### src/rtl/supercar_trail_pwm.sv
// Supercar light-bar trail stage: per-LED brightness with fading afterglow, driven as PWM.
// Define SUPERCAR_TRAIL_EXP_DECAY_EN to halve brightness per decay step instead of decrementing.
module supercar_trail_pwm #(
  parameter int N_BIT     = 4,
  parameter int BR_BITS   = 4,
  parameter int DECAY_DIV = 2
) (
  input  logic             clk,
  input  logic             rst,
  input  logic             en,
  input  logic [N_BIT-1:0] pin,
  output logic [N_BIT-1:0] led,
  output logic             frame
);

  localparam int MAX   = (1 << BR_BITS) - 1;
  localparam int DEC_W = (DECAY_DIV > 1) ? $clog2(DECAY_DIV) : 1;

  localparam logic [BR_BITS-1:0] PWM_LAST = BR_BITS'(MAX - 1);
  localparam logic [BR_BITS-1:0] BR_FULL  = BR_BITS'(MAX);
  localparam logic [DEC_W-1:0]   DEC_LAST = DEC_W'(DECAY_DIV - 1);

  logic [BR_BITS-1:0] pwm_cnt_q, pwm_cnt_d;
  logic [DEC_W-1:0]   dec_cnt_q, dec_cnt_d;
  logic [BR_BITS-1:0] br_q [N_BIT];
  logic [BR_BITS-1:0] br_d [N_BIT];
  logic [N_BIT-1:0]   led_q, led_d;
  logic               frame_q, frame_d;
  logic               wrap;
  logic               step;

  function automatic logic [BR_BITS-1:0] decay(input logic [BR_BITS-1:0] b);
`ifdef SUPERCAR_TRAIL_EXP_DECAY_EN
    return b >> 1;
`else
    return b - BR_BITS'(1);
`endif
  endfunction

  always_comb begin
    wrap      = (pwm_cnt_q == PWM_LAST);
    step      = wrap && (dec_cnt_q == DEC_LAST);
    pwm_cnt_d = pwm_cnt_q;
    dec_cnt_d = dec_cnt_q;
    led_d     = led_q;
    frame_d   = frame_q;
    br_d      = br_q;
    if (en) begin
      pwm_cnt_d = wrap ? '0 : pwm_cnt_q + BR_BITS'(1);
      frame_d   = wrap;
      if (wrap) begin
        dec_cnt_d = (dec_cnt_q == DEC_LAST) ? '0 : dec_cnt_q + DEC_W'(1);
      end
      for (int unsigned i = 0; i < N_BIT; i++) begin
        // led uses the pre-update brightness, so a load shows one edge later
        led_d[i] = (br_q[i] > pwm_cnt_q);
        if (pin[i]) begin
          br_d[i] = BR_FULL;
        end else if (step && (br_q[i] != '0)) begin
          br_d[i] = decay(br_q[i]);
        end
      end
    end
  end

  always_ff @(posedge clk) begin
    if (rst) begin
      pwm_cnt_q <= '0;
      dec_cnt_q <= '0;
      led_q     <= '0;
      frame_q   <= 1'b0;
      for (int unsigned i = 0; i < N_BIT; i++) begin
        br_q[i] <= '0;
      end
    end else begin
      pwm_cnt_q <= pwm_cnt_d;
      dec_cnt_q <= dec_cnt_d;
      led_q     <= led_d;
      frame_q   <= frame_d;
      for (int unsigned i = 0; i < N_BIT; i++) begin
        br_q[i] <= br_d[i];
      end
    end
  end

  assign led   = led_q;
  assign frame = frame_q;

endmodule
### config.mk
export PLATFORM = asap7
export DESIGN_NAME = supercar_trail_pwm
export DESIGN_NICKNAME = d
export VERILOG_FILES = /design/src/rtl/supercar_trail_pwm.sv
export SDC_FILE = /design/constraint.sdc
export NUM_CORES = 1
export LEC_CHECK = 0
export BUFFER_PORTS_ARGS = -buffer_cell BUFx2_ASAP7_75t_R
export CORE_ASPECT_RATIO = 1.5
export CORE_UTILIZATION = 30
export CORNER = WC
export CTS_BUF_LIST = BUFx2_ASAP7_75t_R
export DETAILED_ROUTE_END_ITERATION = 10
export HOLD_SLACK_MARGIN = 3.0
export PLACE_DENSITY = 0.56
export SETUP_SLACK_MARGIN = 10.0
export SYNTH_ARGS = -nofsm -noshare
export SYNTH_HDL_FRONTEND = slang
export SYNTH_SLANG_ARGS = --single-unit
### constraint.sdc
# times in ps, capacitances in fF
create_clock -name clk -period 510 [get_ports clk]
set_clock_uncertainty 15 [all_clocks]
set_input_delay 51 -clock clk [delete_from_list [all_inputs] [get_ports clk]]
set_output_delay 51 -clock clk [all_outputs]
set_load 0.5 [all_outputs]
* After elaboration in Yosys (flattened, before gate mapping)
Cells that the tools add are included.
Word-level totals: register bits after elaboration 26, latch bits 0, bits in writable memories 0, bits in read-only memories 0, bits of input ports 7, output and inout port bits 5, logic and storage cells 47, memories kept 0
Cells by class: add/subtract/negate cells 6, multipliers 0, divide/modulo/power cells 0, $lt $le $gt $ge 4, eq/ne operators 1, shifts and indexed selects 0, multiplexer cells 10, bitwise gates (word level) 0, reductions and logical operators 18
Operators with widths (count):
- 2-to-1 mux 4 bit | 9
- > comparator 4 bit | 4
- nonzero test 4 bit | 4
- subtractor 4 x 1 -> 4 bit, second input constant | 4
- AND reduction 2 bit | 5
- nonzero test 2 bit | 4
- logical AND 1 bit | 5
- adder 4 x 1 -> 4 bit, second input constant | 1
- == test 4 bit, second input constant | 1
- adder 1 bit, second input constant | 1
- 2-to-1 mux 1 bit | 1

* Depth between registers and ports, before layout
Gate-level depths: netlist of the first run.
depth after elaboration 5, gate-level depth with buffers 7, mapped depth without buffers 4

* Least setup slack after synthesis of the first run
Ideal clock, no wire load.
path kind register -> register, start point reg pwm_cnt_q[2], end point reg br_q[14] in the netlist's numbering, arrival time 407.5 ps, slack 79.5 ps, cell stages (with the launch flop) 7, buffers on the path 2, period minus slack after synthesis 430.5 ps, path through DFFHQNx1 > OR2x2 > OR4x1 > BUFx6f > OR5x1 > OA211x2 > BUFx6f
Between the ends: longest elaborated chain between the ends 5
Ends and longest elaborated chain:
- start: declaration | line 23 | logic [BR_BITS-1:0] pwm_cnt_q, pwm_cnt_d;
- start signal: assignment | line 76 | pwm_cnt_q <= pwm_cnt_d;
- == test 4 bit | line 41 | wrap = (pwm_cnt_q == PWM_LAST);
- logical AND 1 bit | line 42 | step = wrap && (dec_cnt_q == DEC_LAST);
- logical AND 1 bit | line 59 | end else if (step && (br_q[i] != '0)) begin
- nonzero test 2 bit (no line)
- AND reduction 2 bit (no line)
- end signal: indexed assignment | line 81 | br_q[i] <= br_d[i];
- end: declaration | line 25 | logic [BR_BITS-1:0] br_q [N_BIT];
No other way between the ends. A chain may end at the register's enable or synchronous reset.

* Worst setup path in the final report of the first run
start point reg dec_cnt_q, end point reg br_q[10] in the netlist's numbering
Between the ends: longest elaborated chain between the ends 4
Ends and longest elaborated chain:
- start: declaration | line 24 | logic [DEC_W-1:0] dec_cnt_q, dec_cnt_d;
- start signal: assignment | line 77 | dec_cnt_q <= dec_cnt_d;
- logical AND 1 bit | line 42
- logical AND 1 bit | line 59
- nonzero test 2 bit (no line)
- AND reduction 2 bit (no line)
No other way between the ends.

==> results.toml, run 1 <==
[drt]
drt_pass1_iterations = 2
post_drt_wl_per_cell_um = 1.60
m4_length_um = 13
viasPerCell = 6.16
wirelength_um = 427
num_vias = 1644
wl_m2_um = 173
antenna_left = 0
drc = 0
m3_length_um = 230
drt_iter0_drc = 33

[global_routing]
grt_pass1_vias = 1520
grt_pass1_wl_um = 691
overflow = 0
grt_usage_pct = 4.51
grt_max_degree = 17

[timing]
fmax_ghz = 2.38
setup_violations = 0
grt_setup_unrepaired = "no"
hold_viol_final = 0
layout_setup_ws_ps = 90.5
max_slew_margin_pct = 55.2
maxSlewViolCount = 0
tns_ps = 0
worst_pin_slew_ps = 143
timing.final.crit_share_pct = 82.3
min_period_ps = 420

[finish]
n_antenna_cell = 0
nets = 197
layout_common_cells = "INVx1, DFFHQNx1, BUFx2, NAND2x1, OA211x2"
area_delta_synth_final_pct = 9.97
fill_cells = 363
drive_gt1_share_pct = 30.7

[critical_path]
path_cells = "OR2x2 > OR4x1 > OR5x2 > OA211x2"
cp_data_arrival_time_ps = 493
endpoint_kind = "flop"
required_ps = 584
crit_slowest_cell = "DFFHQNx1"
criticalPathCategory = "reg2reg"
cpPeakStageDelay_ps = 110
start_kind = "flop"
worstPathMaxFanout = 11

[die]
start_util_pct = 30.8
core_um2 = 74.5
fp.dieH_um = 12.7
pin_count = 12
fp.dieW_um = 9.14
die_area_um2 = 116
std_cell_rows = 39

[synth]
synth_warnings = 1
netlist_instances = 182
synth_area_leaders = "DFFHQNx1, NAND2x1, OA211x2, INVx1, AOI221x1"
netlist_area_um2 = 23.0
syn-num-nets = 189
ys_seq_area_share_pct = 33.0
yosysTopAreaCell = "DFFHQNx1"
synth_top_area_share_pct = 33.0
yosysUniqueCellTypes = 32
ys_ff_latch = 26
syn_area_per_cell_um2 = 0.126

[clock_tree]
clk_latency_ps = 77
htreeDepth = 1
clockRootBuffer = "BUFx2"
cts.repair.resized = 0
clock-sinks = 26
cts_tree = "built"
cts_made_buffers = 3
holdBufCountCts = 1
cts_setup_buffers = 0
clk_pin_slew_ps = 73
cts_buffer_depth = 2

[place]
finalWeightedCongestion = 0.495
pre_cts_slack_ps = 92.6
port_buffers = 11
dpl.hpwl_um = 308

[run_status]
outcome = "finished, final reports clean"

[power_and_ir_drop]
pwr_density_cell_mw_per_mm2 = 3730
ir_drop_v = 0.000940
leakagePower_nw = 254

[worst_hold_path]
hold_class = "in2reg"

[run]
max_cap_violations = 0
[cell families after synthesis]
logic type | share of synthesized area (%)
simple gates | 27.1
buf+inv | 12.7
compound gates | 26.5
flops | 33.0
xor+xnor | 0.698
[critical path: cells and delay by family (launching register included)]
| kind | cells | cell delay, ps |
|---|---|---|
| compound gates | 1 | 59 |
| simple gates | 3 | 246 |
| flops | 1 | 110 |
[where the power goes]
group	switching, mW	internal (mW)
clock	0.0150	0.00524
sequential	0.00346	0.0509
combinational	0.00947	0.00979
[state kept, by name, summed over array words and instances, names as in the netlist]
signal / flops
dec_cnt_q: 1
br_q: 16
frame: 1
pwm_cnt_q: 4
led: 4
[metal layers]
metal | share of wire (%) | track usage [%]
M2 | 41 | 9.55
M3 | 54 | 9.90
M4 | 3.0 | 0.516
M5 | 2.3 | 1.79
M6 | 0 | 0
M7 | 0 | 0
[worst paths after layout]
check | start | to | slack, ps | cells past startpoint
hold / removal | pin[2] | br_q[7]$_SDFFE_PP0P_ | 11 | 3
setup / recovery | dec_cnt_q$_SDFFE_PP0P_ | br_q[10]$_SDFFE_PP0P_ | 90 | 4
hold reg to reg | led[1]$_SDFFE_PP0P_ | led[1]$_SDFFE_PP0P_ | 72 | 1
setup reg to reg | dec_cnt_q$_SDFFE_PP0P_ | br_q[10]$_SDFFE_PP0P_ | 90 | 4
[cell usage after synthesis (all sizes together)]
master  number
OA31         1
OA222        2
OR3          6
AO22         3
DFFHQN      26
AOI221       5
AOI211       4
OAI21        1
AO221        2
XNOR2        1
NOR2         5
AND5         3
OR4          5
OR5          5
AO32         1
BUF         17
AND3         8
OA21         5
AOI21        5
OA211       10
AND2         5
NAND2       15
AO21         7
INV         27
AND4         9
OR2          4
[per-stage QoR]
step	hold slack (ps)	total power, mW	utilization, %	area, µm²	instances
after floorplan	56.3	0.0736	-	23.0	182
after global placement	72.8	0.0755	33.2	24.8	260
after detailed placement	72.5	0.0755	33.2	24.8	260
after CTS	3.41	0.0947	33.7	25.1	265
after global routing	8.94	0.0975	33.9	25.3	267
final	10.7	0.0941	33.9	25.3	267
[cell type report]
cell class | instances | area (µm²) | area share [%]
clock buffer | 3 | 0.219 | 0.866
clock inverter | 1 | 0.0583 | 0.231
inverter | 27 | 1.20 | 4.73
multi-input combinational | 112 | 12.5 | 49.4
sequential | 26 | 7.58 | 30.0
tap | 78 | 2.27 | 9.01
timing repair buffer | 20 | 1.46 | 5.77
Power figures use the tool's default switching activity.
==> run 2: changes to the inputs <==
==> constraint.sdc (replaced) <==
# times in ps, capacitances in fF
create_clock -name clk -period 430 [get_ports clk]
set_clock_uncertainty 15 [all_clocks]
set_input_delay 43 -clock clk [delete_from_list [all_inputs] [get_ports clk]]
set_output_delay 43 -clock clk [all_outputs]
set_load 0.5 [all_outputs]
==> results.toml, run 2 (synthesis gave the netlist of run 1 again) <==
[run_status]
outcome = "finished, final reports clean"

[finish]
final_cells = 271
fin_util_pct = 34.3
fill_cells = 381
layout_common_cells = "BUFx2, INVx1, DFFHQNx1, NAND2x1, OA211x2"
largest_reg_flops = 16
drive_gt1_share_pct = 32.6
largest_register = "br_q"
n_antenna_cell = 0
final_common_cell = "BUFx2"
nets = 201
area_delta_synth_final_pct = 11.3

[clock_tree]
clk_latency_ps = 78
clock-sinks = 26
cts_setup_buffers = 0
cts_made_buffers = 3
clk_pin_slew_ps = 71
htreeDepth = 1
cts_buffer_depth = 2
clockRootBuffer = "BUFx2"
cts_tree = "built"

[drt]
post_drt_wl_per_cell_um = 1.65
drt_iter0_drc = 53
num_vias = 1656
antenna_left = 0
drt_pass1_iterations = 3
drc = 0
viasPerCell = 6.11
wirelength_um = 447

[global_routing]
grt_pass1_vias = 1537
grt_pass1_wl_um = 709
grt_usage_pct = 4.73
overflow = 0
grt_max_degree = 16

[die]
pin_count = 12
core_um2 = 74.5
std_cell_rows = 39
fp.dieW_um = 9.14
start_util_pct = 30.8
die_area_um2 = 116
fp.dieH_um = 12.7

[critical_path]
r2r_start = "pwm_cnt_q[2]$_SDFFE_PP0P_"
worstPathMaxFanout = 11
start_kind = "flop"
critPathLaunch = "pwm_cnt_q[2]$_SDFFE_PP0P_"
cp_data_arrival_time_ps = 476
endpoint_kind = "flop"
criticalPathCategory = "reg2reg"
required_ps = 494

[timing]
layout_setup_ws_ps = 18.6
min_period_ps = 411
timing.final.crit_share_pct = 95.7
worst_pin_slew_ps = 135
grt_setup_unrepaired = "no"
maxSlewViolCount = 0
setup_violations = 0
hold_viol_final = 0
fmax_ghz = 2.43
max_slew_margin_pct = 57.7

[power_and_ir_drop]
leakagePower_nw = 260
power_mw = 0.112
pwr_density_cell_mw_per_mm2 = 4380
ir_drop_v = 0.00100

[worst_hold_path]
hold_class = "in2reg"
holdCritStartpoint = "rst"

[run]
max_cap_violations = 0

[place]
pre_cts_slack_ps = 26.6
finalWeightedCongestion = 0.479
place_inst = 263
dpl.hpwl_um = 323
port_buffers = 11
-- run 2: worst max-delay path, stage by stage, from the launching register on --
cell and delay (ps):
DFFHQNx1 94, OR2x2 45, OR4x1 104, OR5x2 94, OA211x2 60
-- run 2: final timing paths --
path / to / slack, ps / depth (start not counted)
worst max-delay path: br_q[10]$_SDFFE_PP0P_ / 19 / 4
worst min-delay path: pwm_cnt_q[0]$_SDFFE_PP0P_ / 17 / 3
worst max register to register: br_q[10]$_SDFFE_PP0P_ / 19 / 4
worst min register to register: led[1]$_SDFFE_PP0P_ / 71 / 1
-- run 2: final cells by class --
class	instances	area, µm²	area share [%]
Timing Repair Buffer	24	1.75	6.85
Sequential cell	26	7.58	29.7
Multi-Input combinational cell	112	12.5	48.8
Clock buffer	3	0.219	0.856
Clock inverter	1	0.0583	0.228
Tap cell	78	2.27	8.90
Inverter	27	1.20	4.68
-- run 2: metrics by stage --
stage	hold slack, ps	TNS, ps	instance area [µm²]
after floorplan	48.3	-0.428	23.0
after global placement	72.8	0	25.0
after detailed placement	73.6	0	25.0
after CTS	12.4	0	25.5
after global routing	7.89	0	25.6
final	16.8	0	25.6
-- run 2: report_power, final --
part           switching (mW)  leakage [nW]  internal (mW)  total (mW)
sequential            0.00406          72.1         0.0604      0.0645
clock                  0.0175          3.54        0.00620      0.0237
combinational          0.0115           185         0.0120      0.0236
total                  0.0331           260         0.0785       0.112
-- run 2: metal layers --
layer  wire length (µm)  part of all wire, %  GRT usage [%]
M2                  177                   40           9.30
M3                  241                   54           10.8
M4                   12                  2.7          0.516
M5                   15                  3.4           2.15
M6                    0                    0              0
M7                    0                    0              0
-- run 2: timing repair --
action                                  in CTS  in global routing
endpoints found under the hold margin        4                  0
hold buffers                                 4                  0
endpoints found under the setup margin       0                  1
resized for setup                            0                  1
